<file path="config.mk">
export PLATFORM = asap7
export DESIGN_NAME = bsearch_engine_flat
export DESIGN_NICKNAME = d
export VERILOG_FILES = /design/src/rtl/bsearch_engine_pkg.sv /design/src/rtl/bsearch_engine_if.sv /design/src/rtl/bsearch_engine.sv /design/src/flat_wrapper.sv
export SDC_FILE = /design/constraint.sdc
export NUM_CORES = 1
export LEC_CHECK = 0
export BUFFER_PORTS_ARGS = -buffer_cell BUFx2_ASAP7_75t_R
export CORE_ASPECT_RATIO = 1.75
export CORE_MARGIN = 1
export CORE_UTILIZATION = 57
export CORNER = BC
export DETAILED_ROUTE_END_ITERATION = 6
export HOLD_SLACK_MARGIN = 12.0
export PLACE_DENSITY = 0.78
export SETUP_SLACK_MARGIN = 50.0
export SKIP_LAST_GASP = 1
export SLEW_MARGIN = 40
export SYNTH_ARGS = -nofsm -noshare
export SYNTH_HDL_FRONTEND = slang
export SYNTH_SLANG_ARGS = --single-unit
</file>
<file path="constraint.sdc">
# times in ps, capacitances in fF
create_clock -name clk -period 629 [get_ports clk]
set_input_delay 31.45 -clock clk [delete_from_list [all_inputs] [get_ports clk]]
set_output_delay 31.45 -clock clk [all_outputs]
set_load 2 [all_outputs]
</file>
<file path="src/rtl/bsearch_engine_pkg.sv">
// Shared constants for the binary-search engine: FSM state encoding and default widths.
// Pure declarations, no logic and no latency of its own.
// No flow control here; it is imported by the engine and its interface.
package bsearch_pkg;

    localparam int DEF_DATA_W = 8;
    localparam int DEF_ADDR_W = 8;

    // CHECK is the loop test; PROBE issues a read, WAIT holds it until the response arrives
    typedef enum logic [2:0] {
        IDLE  = 3'd0,
        CHECK = 3'd1,
        PROBE = 3'd2,
        WAIT  = 3'd3,
        DONE  = 3'd4
    } state_t;

endpackage

</file>
<file path="src/rtl/bsearch_engine_if.sv">
// Bundle for the search request/result handshake and the table read port.
// Wiring only, no latency; optional probe_cnt appears when BSEARCH_PROBE_CNT_EN is defined.
// Read port stalls on rd_req until rd_valid; a start is accepted only while the engine is idle.
interface bsearch_if
    import bsearch_pkg::*;
#(
    parameter int DATA_W = DEF_DATA_W,
    parameter int ADDR_W = DEF_ADDR_W
);
    logic              start;
    logic [DATA_W-1:0] key;
    logic [ADDR_W:0]   len;
    logic              busy;
    logic              done;
    logic [ADDR_W:0]   result_idx;
    logic              found;
    logic              rd_req;
    logic [ADDR_W-1:0] rd_addr;
    logic              rd_valid;
    logic [DATA_W-1:0] rd_data;
`ifdef BSEARCH_PROBE_CNT_EN
    logic [ADDR_W:0]   probe_cnt;
`endif

    // Engine side
    modport slave (
        input  start, key, len, rd_valid, rd_data,
        output busy, done, result_idx, found, rd_req, rd_addr
`ifdef BSEARCH_PROBE_CNT_EN
        , output probe_cnt
`endif
    );

    // Requester / table-memory side
    modport master (
        output start, key, len, rd_valid, rd_data,
        input  busy, done, result_idx, found, rd_req, rd_addr
`ifdef BSEARCH_PROBE_CNT_EN
        , input probe_cnt
`endif
    );

endinterface

</file>
<file path="src/rtl/bsearch_engine.sv">
// Lower-bound binary search over an external sorted table; optional probe counter under BSEARCH_PROBE_CNT_EN.
// Latency: 2 cycles for len=0, otherwise about 3 cycles per probe plus read latency, at most ceil(log2(len+1)) probes.
// Backpressure: holds rd_req/rd_addr indefinitely until rd_valid; start is ignored unless idle.
module bsearch_engine
    import bsearch_pkg::*;
#(
    parameter int DATA_W = DEF_DATA_W,
    parameter int ADDR_W = DEF_ADDR_W
) (
    input  logic       clk,
    input  logic       rst_n,
    bsearch_if.slave   bus
);

    state_t            r_state;
    logic [ADDR_W:0]   r_lo;
    logic [ADDR_W:0]   r_hi;
    logic [ADDR_W:0]   r_mid;
    logic [DATA_W-1:0] r_key;
    logic              r_hit;
    logic              r_busy;
    logic              r_done;
    logic              r_found;
    logic [ADDR_W:0]   r_result_idx;
    logic              r_rd_req;
    logic [ADDR_W-1:0] r_rd_addr;
`ifdef BSEARCH_PROBE_CNT_EN
    logic [ADDR_W:0]   r_probe_cnt;
`endif

    // lo+hi can reach 2^(ADDR_W+1), so the sum carries one extra bit before halving
    logic [ADDR_W+1:0] w_sum;
    logic [ADDR_W:0]   w_mid;

    assign w_sum = {1'b0, r_lo} + {1'b0, r_hi};
    assign w_mid = (ADDR_W+1)'(w_sum >> 1);

    // Search FSM and datapath; every output is a register
    always_ff @(posedge clk or negedge rst_n) begin
        if (!rst_n) begin
            r_state      <= IDLE;
            r_lo         <= '0;
            r_hi         <= '0;
            r_mid        <= '0;
            r_key        <= '0;
            r_hit        <= 1'b0;
            r_busy       <= 1'b0;
            r_done       <= 1'b0;
            r_found      <= 1'b0;
            r_result_idx <= '0;
            r_rd_req     <= 1'b0;
            r_rd_addr    <= '0;
`ifdef BSEARCH_PROBE_CNT_EN
            r_probe_cnt  <= '0;
`endif
        end else begin
            r_done <= 1'b0;
            case (r_state)
                IDLE: begin
                    if (bus.start) begin
                        r_lo    <= '0;
                        r_hi    <= bus.len;
                        r_key   <= bus.key;
                        r_found <= 1'b0;
                        r_hit   <= 1'b0;
                        r_busy  <= 1'b1;
`ifdef BSEARCH_PROBE_CNT_EN
                        r_probe_cnt <= '0;
`endif
                        r_state <= CHECK;
                    end
                end
                CHECK: begin
                    if (r_lo < r_hi) begin
                        r_mid   <= w_mid;
                        r_state <= PROBE;
                    end else begin
                        // busy drops in the same cycle done is high
                        r_result_idx <= r_lo;
                        r_found      <= r_hit;
                        r_done       <= 1'b1;
                        r_busy       <= 1'b0;
                        r_state      <= DONE;
                    end
                end
                PROBE: begin
                    // mid < hi <= 2^ADDR_W, so the low ADDR_W bits are the full address
                    r_rd_req  <= 1'b1;
                    r_rd_addr <= r_mid[ADDR_W-1:0];
                    r_state   <= WAIT;
                end
                WAIT: begin
                    if (bus.rd_valid) begin
                        r_rd_req <= 1'b0;
                        if (bus.rd_data < r_key) begin
                            r_lo <= r_mid + {{ADDR_W{1'b0}}, 1'b1};
                        end else begin
                            r_hi <= r_mid;
                        end
                        if (bus.rd_data == r_key) begin
                            r_hit <= 1'b1;
                        end
`ifdef BSEARCH_PROBE_CNT_EN
                        r_probe_cnt <= r_probe_cnt + {{ADDR_W{1'b0}}, 1'b1};
`endif
                        r_state <= CHECK;
                    end
                end
                DONE: begin
                    r_state <= IDLE;
                end
                default: begin
                    r_state <= IDLE;
                end
            endcase
        end
    end

    assign bus.busy       = r_busy;
    assign bus.done       = r_done;
    assign bus.found      = r_found;
    assign bus.result_idx = r_result_idx;
    assign bus.rd_req     = r_rd_req;
    assign bus.rd_addr    = r_rd_addr;
`ifdef BSEARCH_PROBE_CNT_EN
    assign bus.probe_cnt  = r_probe_cnt;
`endif

endmodule

</file>
<file path="src/flat_wrapper.sv">
// flat-port wrapper written by rule: the top's interface ports become plain ports
module bsearch_engine_flat import bsearch_pkg::*;
#(
    parameter int DATA_W = DEF_DATA_W,
    parameter int ADDR_W = DEF_ADDR_W
)
  (clk, rst_n, bus_start, bus_key, bus_len, bus_rd_valid, bus_rd_data, bus_busy, bus_done, bus_result_idx, bus_found, bus_rd_req, bus_rd_addr);
  bsearch_if #(.DATA_W(DATA_W), .ADDR_W(ADDR_W)) bus_i ();
  input  logic clk;
  input  logic rst_n;
  input wire logic [$bits(bus_i.start)-1:0] bus_start;
  input wire logic [$bits(bus_i.key)-1:0] bus_key;
  input wire logic [$bits(bus_i.len)-1:0] bus_len;
  input wire logic [$bits(bus_i.rd_valid)-1:0] bus_rd_valid;
  input wire logic [$bits(bus_i.rd_data)-1:0] bus_rd_data;
  output wire logic [$bits(bus_i.busy)-1:0] bus_busy;
  output wire logic [$bits(bus_i.done)-1:0] bus_done;
  output wire logic [$bits(bus_i.result_idx)-1:0] bus_result_idx;
  output wire logic [$bits(bus_i.found)-1:0] bus_found;
  output wire logic [$bits(bus_i.rd_req)-1:0] bus_rd_req;
  output wire logic [$bits(bus_i.rd_addr)-1:0] bus_rd_addr;
  assign bus_i.start = bus_start;
  assign bus_i.key = bus_key;
  assign bus_i.len = bus_len;
  assign bus_i.rd_valid = bus_rd_valid;
  assign bus_i.rd_data = bus_rd_data;
  assign bus_busy = bus_i.busy;
  assign bus_done = bus_i.done;
  assign bus_result_idx = bus_i.result_idx;
  assign bus_found = bus_i.found;
  assign bus_rd_req = bus_i.rd_req;
  assign bus_rd_addr = bus_i.rd_addr;
  bsearch_engine #(.DATA_W(DATA_W), .ADDR_W(ADDR_W)) u_core (.clk(clk), .rst_n(rst_n), .bus(bus_i));
endmodule
</file>
; ---- Word-level counts from Yosys, hierarchy flattened
; Index checks and enable logic that the tools add are counted.
[word_totals]
register_bits = 60
input_bits = 29
output_inout_bits = 21
wordCells = 65
[classes]
addsub = 2
magnitude_cmp = 2
n_eq_ne = 10
mux = 25
bitwise_logic = 1
n_reduce_logical = 13
[op_table]
columns = operator, count
row1 = $mux 9, 6
row2 = $pmux 9 s2, 2
row3 = $pmux 3 s4, 1
row4 = $reduce_and 4->1, 3
row5 = $add 9x9->10, 1
row6 = $reduce_and 2->1, 5
row7 = $add 9x1->9 const B, 1
row8 = $lt 9x9->1, 1
row9 = $mux 1, 9
row10 = $mux 3, 3
row11 = $eq 8x8->1, 1
row12 = $lt 8x8->1, 1
row13 = $ne 2x2->1 const B, 4
row14 = $pmux 1 s2, 4
row15 = $eq 3x2->1 const B, 2
row16 = $reduce_bool 2->1, 3
row17 = $ne 2x1->1 const B, 2
row18 = $eq 3x1->1 const B, 1
row19 = $logic_not 3->1, 1
row20 = $reduce_and 3->1, 1
row21 = $not 1->1, 1

; ---- Longest topological paths before layout
; Gate-level depths: netlist (run 1).
[depth]
depth_word = 4
ltp_mapped = 11
mapped_depth_nobuf = 11

; ---- Worst setup path after synthesis (run 1)
; No wires, ideal clock.
[synth_path]
path_type = reg-to-reg
startpoint = reg u_core.r_lo[0]
endpoint = reg u_core.r_mid[7]
setup_time_ps = 14.6
t_arrival_ps = 256.0
t_required_ps = 614.4
path_slack_ps = 358.3
path_stages_with_launch = 12
n_path_buf = 0
synth_period_minus_slack_ps = 270.7
path_cell_list = DFFASRHQNx1 OR2x2 MAJx2 MAJx2 INVx1 FAx1 MAJx2 MAJx2 MAJx2 MAJx2 XOR2x2 OA21x2
[synth_via]
elab_chain_cells = 2
elab_cells_between_ends = 3
cone_classes = 1 x add/sub / 1 x order compare / 1 x reduce/logical
[synth_lines]
columns = element, line_no
row1 = from (decl), bsearch_engine.sv:16  ; logic [ADDR_W:0] r_lo;
row2 = from (signal assigned), bsearch_engine.sv:96  ; r_lo <= r_mid + {{ADDR_W{1'b0}}, 1'b1};
row3 = $lt 9x9->1, bsearch_engine.sv:74  ; if (r_lo < r_hi) begin
row4 = $reduce_and 2->1 (no source line), n/a
row5 = to (signal assigned), bsearch_engine.sv:75  ; r_mid <= w_mid;
row6 = to (decl), bsearch_engine.sv:18  ; logic [ADDR_W:0] r_mid;
; Parallel ways exist; a longest one is shown, timed or not.
; A chain may end at the register's enable or synchronous reset.

; ---- Final worst setup path (run 1)
[layout_path]
startpoint = reg u_core.r_state[2]
endpoint = reg u_core.r_lo[2]
[layout_via]
elab_chain_cells = 3
elab_cells_between_ends = 8
cone_classes = 4 x eq/ne / 1 x mux / 3 x reduce/logical
[layout_lines]
columns = element, line_no
row1 = from (decl), bsearch_engine.sv:15  ; state_t r_state;
row2 = from (signal assigned), bsearch_engine.sv:41  ; r_state <= IDLE;
row3 = from (signal assigned), bsearch_engine.sv:70  ; r_state <= CHECK;
row4 = from (signal assigned), bsearch_engine.sv:76  ; r_state <= PROBE;
row5 = $eq 3x2->1 or $logic_not 3->1 (tied branches), bsearch_engine.sv:58  ; case (r_state)
row6 = $ne 2x1->1 (no source line) (tied with other cells), n/a
row7 = $reduce_and 4->1 (no source line), n/a
; Parallel ways exist; a longest one is shown, timed or not.

==> results of run 1 <==
## critical path, delay by kind of cell (launching register included)
kind,cells,cell delay (ps)
AO/OA/AOI/OAI,3,79
buffers and inverters,1,11
AND/OR/NAND/NOR,3,123
flip-flops,1,58
## metal layers
metal	vias to the layer above	share of wire (%)	track usage (%)	routed length [microns]
M5	0	2.5	3.08	24
M2	1953	31	16.0	297
M6	0	0	0	0
M1	1377	-	-	-
M7	-	0	0	0
M3	169	58	22.1	544
M4	30	8.3	3.32	78
## per-stage QoR
stage,instance area (sq um),cells,total power [W],hold WS [ps],worst slack (ps)
finish,62.8,588,0.000959,13.6,339
global route,62.8,588,0.000993,12.3,331
CTS,62.2,580,0.000959,12.2,341
detailed placement,58.8,545,0.000832,42.6,344
global placement,58.3,543,0.000822,46.0,351
floorplan,54.0,422,0.000791,14.5,358
## state kept, by name (all words and copies together) (netlist names)
register / count
u_core.r_lo: 9
u_core.bus.done: 1
u_core.r_hit: 1
u_core.r_mid: 9
u_core.r_key: 8
u_core.bus.result_idx: 9
u_core.r_hi: 9
u_core.bus.found: 1
u_core.bus.busy: 1
u_core.bus.rd_addr: 8
u_core.bus.rd_req: 1
u_core.r_state: 3
## worst paths after layout
path                                   startpoint                 to  slack, ps  cells after the start
worst max-delay path            u_core.r_state[2]     u_core.r_lo[2]        339                      7
worst min-delay path                   bus_len[7]     u_core.r_hi[7]         14                      3
worst min register to register       u_core.r_hit   u_core.bus.found         46                      2
max in group asynchronous                   rst_n  u_core.r_state[0]        576                      4
worst max register to register  u_core.r_state[2]     u_core.r_lo[2]        339                      7
min in group asynchronous                   rst_n    u_core.r_mid[8]         20                      4
## cells by family (layout without fill, tap and decap cells)
group | Yosys count | count (layout) | share of synthesized area (%)
buffers and inverters | 68 | 142 | 7.88
other | 1 | 60 | 0.0851
flip-flops | 60 | 60 | 44.2
AND/OR/NAND/NOR | 101 | 101 | 17.7
XOR/XNOR | 23 | 23 | 7.17
adder cells (fa/ha/maj) | 15 | 15 | 4.11
AO/OA/AOI/OAI | 95 | 95 | 18.9
## placed cells by master, fill, tap and decap left out, types with 2 or more instances in the layout
cell	instances
FAx1	2
XOR2x2	17
AO21x1	32
XNOR2x2	6
AOI22x1	2
DFFASRHQNx1	60
AO21x2	8
BUFx8	4
AND4x1	8
OA211x2	2
OAI21x1	4
TIEHIx1	60
AND2x2	7
NAND2x1	38
OR2x2	8
BUFx2	78
AND3x1	10
MAJx2	13
INVx1	47
AO22x1	3
BUFx4	9
OA21x2	40
OR3x1	9
NOR2x1	18
## timing repair
| item | CTS | global route |
|---|---|---|
| setup endpoints to repair | 0 | 0 |
| hold buffers | 20 | 8 |
| hold endpoints to repair | 27 | 8 |
## final cells by class
class,instances,area [sq um]
Clock buffer,15,1.92
Fill cell,484,25.7
Inverter,48,2.11
Multi-Input combinational cell,234,24.6
Sequential cell,60,22.7
Tap cell,92,2.68
Tie cell,60,2.62
Timing Repair Buffer,79,6.14
## Yosys cell counts (all sizes together), types with 2 or more instances
cell type | n | area [sq um]
NAND2 | 38 | 3.32
AND2 | 7 | 0.612
XOR2 | 17 | 2.73
DFFASRHQN | 60 | 22.7
INV | 48 | 2.11
NOR2 | 18 | 1.57
FA | 2 | 0.408
AND4 | 8 | 0.816
OA211 | 2 | 0.233
XNOR2 | 6 | 0.962
AOI22 | 2 | 0.292
OAI21 | 4 | 0.467
OA21 | 40 | 4.08
OR3 | 10 | 0.889
OR2 | 9 | 0.875
AND3 | 10 | 0.875
BUF | 20 | 1.94
AO21 | 40 | 3.62
AO22 | 3 | 0.394
MAJ | 13 | 1.71
## power groups by stage
stage,registers [W],logic [W],clock network [W]
floorplan,0.000290,0.000500,0
global placement,0.000315,0.000507,0
detailed placement,0.000316,0.000516,0
CTS,0.000312,0.000521,0.000126
global route,0.000317,0.000545,0.000130
finish,0.000313,0.000521,0.000125
==> flow_summary.yaml, run 1 <==
outcome:
  status: "completed"
hold_path:
  hp-class: "in2reg"
critical_path:
  crit_slowest_cell: "OR3x1"
  crit_type: "reg2reg"
  crit_arrival_ps: 322
  crit_fanout: 18
  required_ps: 661
  cp-end-kind: "flop"
  path_common_cell: "OR3x1"
  crit_path_cell_trace: "INVx2 -> OR3x1 -> OR3x1 -> AO21x1 -> OAI21x1 -> AND4x1 -> AO21x2"
  cp-start-kind: "flop"
  max_stage_delay_ps: 59
layout:
  final_util_pct: 70.9
  drive_gt1_share_pct: 40.1
  syn2layout_area_growth_pct: 22.1
  nets: 523
  diodes: 0
routing:
  first_pass_iters: 4
  final_antenna_net_count: 0
  routed_wirelength_microns: 945
  wl_per_cell_microns: 1.61
  via_count: 3529
  vias_per_cell: 6.00
  drcViolationCount: 0
  dr.first_iter.drc_count: 26
timing:
  post-route-period-util_pct: 46.1
  setup_viol: 0
  final-hold-violation-count: 0
  rsz0062_at_grt: "false"
  setup_tns_ps: 0
  relSlewSlack_pct: 55.1
  period_needed_ps: 290
  worst_pin_slew_ps: 144
  slew_viol_final: 0
  fmax_mhz: 3450
  skew_ps: 2.25
grt:
  grt_start_max_net_pins: 26
  grt-ovfl-total: 0
  grt_pass1_wl_microns: 1580
  track_usage_pct: 9.24
  grt_pass1_vias: 3539
yosys:
  synth-seq-area-share_pct: 44.2
  ys_ff_latch: 60
  ys_types: 33
  yosysWarnings: 1
  netlist_instances: 363
  syn_area_sq_um: 51.4
  syn_area_per_cell_sq_um: 0.142
  synth_ff_type: "DFFASRHQNx1"
  synthArstFlopShare_pct: 100
die:
  die_w_microns: 9.18
  initial_core_util_pct: 58.1
  io_pins: 50
  dieArea_sq_um: 134
  core_area_sq_um: 88.5
  row_count: 46
  die_h_microns: 14.6
clock_tree:
  cts.sinks: 60
  cts_setup_buffers: 0
  cts_resized: 0
  numCtsBuffers: 9
  tritoncts: "done"
  root_buffer: "BUFx4"
  htreeDepth: 3
  worstSkewPairLatency_ps: 45
  clk_pin_slew_ps: 14
  max-clock-path-buffers: 2
place:
  port-buffer-count: 49
  dp_hpwl_microns: 731
  gp_congestion: 0.510
pwr:
  p_switching_w: 0.000359
  power_density_nw_per_um2: 15300
  clkPwrFrac_pct: 13.0
  p_leak_nw: 32.5
  switching_share_pct: 37.5
  cell_internal_pwr_w: 0.000600
  power_frac_seq_pct: 32.6
  ir_drop_v: 0.00286
  pwr-share-comb_pct: 54.3
job:
  cap_viol_max_count: 0
(Power assumes the default switching activity.)
==> run 2: changes to the inputs <==
==> constraint.sdc (replaced) <==
# times in ps, capacitances in fF
create_clock -name clk -period 290 [get_ports clk]
set_input_delay 14.5 -clock clk [delete_from_list [all_inputs] [get_ports clk]]
set_output_delay 14.5 -clock clk [all_outputs]
set_load 2 [all_outputs]
==> flow_summary.yaml, run 2 (synthesis gave the netlist of run 1 again) <==
outcome:
  status: "completed"
critical_path:
  r2r-start: "u_core.r_lo[0]"
  required_ps: 322
  crit_fanout: 2
  cp-end-kind: "flop"
  crit_arrival_ps: 300
  crit_type: "reg2reg"
  cp-startpoint: "u_core.r_lo[0]"
  cp-start-kind: "flop"
routing:
  via_count: 3693
  final_antenna_net_count: 0
  routed_wirelength_microns: 987
  first_pass_iters: 3
  wl_per_cell_microns: 1.56
  drcViolationCount: 0
  vias_per_cell: 5.82
  dr.first_iter.drc_count: 57
timing:
  setup_tns_ps: 0
  period_needed_ps: 268
  worst_pin_slew_ps: 114
  rsz0062_at_grt: "true"
  relSlewSlack_pct: 64.4
  setup_viol: 0
  fmax_mhz: 3730
  slew_viol_final: 0
  skew_ps: 3.04
  final-hold-violation-count: 0
  post-route-period-util_pct: 92.4
  setup_ws_ps: 22.2
grt:
  track_usage_pct: 9.46
  use_m3_pct: 22.3
  busiest_layer: "M3"
  grt_start_max_net_pins: 27
  grt_pass1_vias: 3675
  grt-ovfl-total: 0
  grtUsagem2_pct: 16.6
  grt_pass1_wl_microns: 1620
  m4_usage_pct: 3.16
layout:
  syn2layout_area_growth_pct: 29.4
  nets: 568
  seq_area_sq_um: 22.7
  mostFrequentLayoutCells: "104 x BUFx2, 60 x DFFASRHQNx1, 60 x TIEHIx1, 46 x INVx1, 40 x OA21x2"
  drive_gt1_share_pct: 45.9
  final_common_cell: "BUFx2"
  multiInputGateArea_sq_um: 24.7
  diodes: 0
  nFillCells: 454
clock_tree:
  tritoncts: "done"
  max-clock-path-buffers: 2
  root_buffer: "BUFx4"
  cts.sinks: 60
  clk_pin_slew_ps: 15
  worstSkewPairLatency_ps: 46
  numCtsBuffers: 9
  htreeDepth: 3
die:
  die_w_microns: 9.18
  initial_core_util_pct: 58.1
  io_pins: 50
  dieArea_sq_um: 134
  core_area_sq_um: 88.5
  row_count: 46
  die_h_microns: 14.6
pwr:
  p_leak_nw: 35.8
  ir_drop_v: 0.00652
  pwr-share-comb_pct: 58.4
  p_switching_w: 0.000811
  clkPwrFrac_pct: 12.0
  switching_share_pct: 37.0
  cell_internal_pwr_w: 0.00138
  power_density_nw_per_um2: 32900
  power_frac_seq_pct: 29.6
place:
  gp_congestion: 0.521
  port-buffer-count: 49
  dp_hpwl_microns: 714
  dpl_worst_slack_ps: 10.7
hold_path:
  hold_start: "bus_rd_data[5]"
  hp-class: "in2reg"
job:
  cap_viol_max_count: 0
run 2: worst paths after layout:
path / slack [ps] / endpoint / depth (start not counted)
worst max-delay path: 22 / u_core.r_mid[7] / 11
worst max register to register: 22 / u_core.r_mid[7] / 11
min in group asynchronous: 21 / u_core.bus.result_idx[8] / 5
max in group asynchronous: 221 / u_core.bus.rd_req / 7
worst min-delay path: 13 / u_core.r_hit / 5
worst min register to register: 48 / u_core.bus.found / 2
run 2: per-layer routing:
metal | wire [microns] | up-vias
M1 | - | 1468
M2 | 309 | 2003
M3 | 562 | 189
M4 | 83 | 33
M5 | 31 | 0
M6 | 0 | 0
M7 | 0 | -
run 2: final cells by class:
| type | instances | area share, % |
|---|---|---|
| inverter | 48 | 3.20 |
| timing repair buffer | 124 | 14.8 |
| sequential | 60 | 34.2 |
| tap | 92 | 4.03 |
| multi-input combinational | 234 | 37.1 |
| tie | 60 | 3.94 |
| clock buffer | 16 | 2.78 |
run 2: what timing repair did:
action / 4_1_cts / 5_1_grt
gates resized for setup: 3 / 1
pin swaps: 7 / 5
hold endpoints to repair: 63 / 0
setup buffers: 3 / 8
hold buffers: 51 / 0
setup endpoints to repair: 15 / 12
run 2: power groups by stage:
| stage | Combinational [W] | Sequential [W] | Clock, W |
|---|---|---|---|
| final | 0.00128 | 0.000649 | 0.000263 |
| after global routing | 0.00133 | 0.000660 | 0.000274 |
| after CTS | 0.00123 | 0.000651 | 0.000263 |
| after detailed placement | 0.00117 | 0.000659 | 0 |
| after global placement | 0.00116 | 0.000657 | 0 |
| after floorplan | 0.00109 | 0.000630 | 0 |
run 2: per-stage QoR:
stage / instances / power [W] / cell area [sq um] / hold slack (ps) / util (%)
floorplan: 422 / 0.00172 / 54.0 / -2.40 / -
global placement: 554 / 0.00181 / 59.3 / 29.3 / 67.0
detailed placement: 556 / 0.00183 / 59.8 / 23.7 / 67.6
CTS: 626 / 0.00214 / 65.8 / 12.3 / 74.3
global route: 634 / 0.00226 / 66.5 / 12.2 / 75.1
finish: 634 / 0.00219 / 66.5 / 13.2 / 75.1
run 2: critical path, stage by stage (launching register included):
cell	delay, ps
DFFASRHQNx1	43
OR2x2	20
MAJx2	20
MAJx2	22
INVx2	7
FAx1	17
MAJx2	25
MAJx2	21
MAJx2	20
MAJx2	20
XOR2x2	23
OA21x2	14
==> run 3: changes to the inputs <==
--- a/config.mk
+++ b/config.mk
@@ -7,12 +7,12 @@
 export LEC_CHECK = 0
 export BUFFER_PORTS_ARGS = -buffer_cell BUFx2_ASAP7_75t_R
 export CORE_ASPECT_RATIO = 1.75
-export CORE_MARGIN = 1
-export CORE_UTILIZATION = 57
+export CORE_MARGIN = 2
+export CORE_UTILIZATION = 59
 export CORNER = BC
 export DETAILED_ROUTE_END_ITERATION = 6
 export HOLD_SLACK_MARGIN = 12.0
-export PLACE_DENSITY = 0.78
+export PLACE_DENSITY = 0.8
 export SETUP_SLACK_MARGIN = 50.0
 export SKIP_LAST_GASP = 1
 export SLEW_MARGIN = 40
==> constraint.sdc (replaced) <==
# times in ps, capacitances in fF
create_clock -name clk -period 270 [get_ports clk]
set_input_delay 13.5 -clock clk [delete_from_list [all_inputs] [get_ports clk]]
set_output_delay 13.5 -clock clk [all_outputs]
set_load 2 [all_outputs]
==> flow_summary.yaml, run 3 (synthesis gave the netlist of run 1 again) <==
outcome:
  status: "completed"
pwr:
  cell_internal_pwr_w: 0.00153
  clkPwrFrac_pct: 11.7
  switching_share_pct: 37.0
  ir_drop_v: 0.00698
  power_density_nw_per_um2: 35700
  p_leak_nw: 37.5
  power_frac_seq_pct: 28.7
  pwr-share-comb_pct: 59.6
  p_switching_w: 0.000896
grt:
  grt_pass1_wl_microns: 1760
  grt_start_max_net_pins: 61
  grt-ovfl-total: 0
  track_usage_pct: 7.47
  grt_pass1_vias: 3778
critical_path:
  max_stage_delay_ps: 43
  cp-startpoint: "u_core.r_lo[0]"
  path_common_cell: "MAJx2"
  crit_path_cell_trace: "OR2x2 -> MAJx2 -> MAJx2 -> INVx2 -> FAx1 -> MAJx2 -> MAJx2 -> MAJx2 -> MAJx2 -> XOR2x2 -> OA21x2"
  rrSetupSlack_ps: 4
  cp-end-kind: "flop"
  required_ps: 302
  crit_buf_inv: 1
  r2r-start: "u_core.r_lo[0]"
  crit_fanout: 2
  r2r_end: "u_core.r_mid[7]"
  cp-start-kind: "flop"
  cp-endpoint: "u_core.r_mid[7]"
  crit_cells: 11
  crit_type: "reg2reg"
  cpLargestDelayFamily: "adder cells"
  crit_slowest_cell: "DFFASRHQNx1"
  reg2regPathDepth: 11
  crit_arrival_ps: 298
die:
  core_area_sq_um: 84.6
  die_h_microns: 16.4
  io_pins: 50
  die_w_microns: 11.1
  initial_core_util_pct: 60.8
  row_count: 45
  dieArea_sq_um: 181
routing:
  via_count: 3928
  routed_wirelength_microns: 1130
  dr.first_iter.drc_count: 94
  first_pass_iters: 4
  drcViolationCount: 0
  wl_per_cell_microns: 1.74
  vias_per_cell: 6.09
  final_antenna_net_count: 0
layout:
  drive_gt1_share_pct: 47.6
  fin_area_sq_um: 67.9
  nets: 581
  diodes: 0
  final_common_cell: "BUFx2"
  mostFrequentLayoutCells: "102 x BUFx2, 60 x DFFASRHQNx1, 60 x TIEHIx1, 45 x INVx1, 40 x OA21x2"
  syn2layout_area_growth_pct: 32.0
clock_tree:
  max-clock-path-buffers: 2
  tritoncts: "done"
  numCtsBuffers: 9
  htreeDepth: 3
  worstSkewPairLatency_ps: 46
  cts.sinks: 60
  clk_pin_slew_ps: 15
  root_buffer: "BUFx4"
timing:
  whs_ps: 12.7
  relSlewSlack_pct: 64.7
  rsz0062_at_grt: "true"
  worst_pin_slew_ps: 113
  setup_viol: 0
  fmax_mhz: 3750
  final-hold-violation-count: 0
  slew_viol_final: 0
  period_needed_ps: 266
  skew_ps: 3.47
  post-route-period-util_pct: 98.7
place:
  gp_congestion: 0.533
  port-buffer-count: 49
  placed_area_sq_um: 59.5
  dp_hpwl_microns: 763
job:
  cap_viol_max_count: 0
hold_path:
  hp-class: "in2async"
==> run 3: how the worst min path moves through the flow <==
stage	end	from	depth (start not counted)	slack [ps]
finish	u_core.bus.result_idx[8]	rst_n	5	13
global route	u_core.bus.result_idx[8]	rst_n	5	13
CTS	u_core.r_hit	bus_rd_data[5]	5	13
detailed placement	u_core.r_key[0]	bus_key[0]	2	29
global placement	u_core.r_key[2]	bus_key[2]	2	28
floorplan	u_core.bus.busy	rst_n	0	-3
==> run 3: power groups by stage <==
stage | Clock [W] | Sequential [W] | Combinational (W)
2_1_floorplan | 0 | 0.000677 | 0.00117
6_report | 0.000283 | 0.000695 | 0.00145
3_5_place_dp | 0 | 0.000718 | 0.00127
5_1_grt | 0.000295 | 0.000704 | 0.00150
3_3_place_gp | 0 | 0.000712 | 0.00126
4_1_cts | 0.000284 | 0.000694 | 0.00138
==> run 3: cell type report <==
type | instances | area [sq um]
sequential | 60 | 22.7
inverter | 48 | 2.14
clock buffer | 16 | 1.90
tap | 90 | 2.62
timing repair buffer | 137 | 11.2
fill | 386 | 16.7
tie | 60 | 2.62
multi-input combinational | 234 | 24.7
==> run 3: metal layers <==
| metal | GRT usage, % | routed length [microns] | up-vias | part of all wire [%] |
|---|---|---|---|---|
| M2 | 13.3 | 344 | 2138 | 31 |
| M3 | 17.1 | 626 | 250 | 56 |
| M5 | 2.77 | 45 | 0 | 4.0 |
| M4 | 2.87 | 109 | 46 | 9.7 |
| M6 | 0 | 0 | 0 | 0 |
| M1 | - | - | 1494 | - |
| M7 | 0 | 0 | - | 0 |
==> run 3: timing repair <==
item                       CTS  global route
hold endpoints to repair    28            14
resized for setup            0             7
setup buffers               14             9
hold buffers                47             3
setup endpoints to repair   33            28
pin swaps                    7             6
==> run 3: per-stage QoR <==
step	TNS (ps)	std cells	power [W]	setup slack [ps]	util [%]
2_1_floorplan	0	422	0.00185	1.98	-
6_report	0	645	0.00242	3.62	80.2
3_3_place_gp	0	554	0.00197	3.51	70.3
3_5_place_dp	0	554	0.00199	1.62	70.3
4_1_cts	0	631	0.00236	3.98	78.1
5_1_grt	-1.88	645	0.00250	-1.88	80.2
==> run 3: worst reg2reg max path, stage delays in order (launching register included) <==
cell         delay (ps)
DFFASRHQNx1          43
OR2x2                21
MAJx2                19
MAJx2                22
INVx2                 8
FAx1                 16
MAJx2                24
MAJx2                20
MAJx2                20
MAJx2                20
XOR2x2               23
OA21x2               14
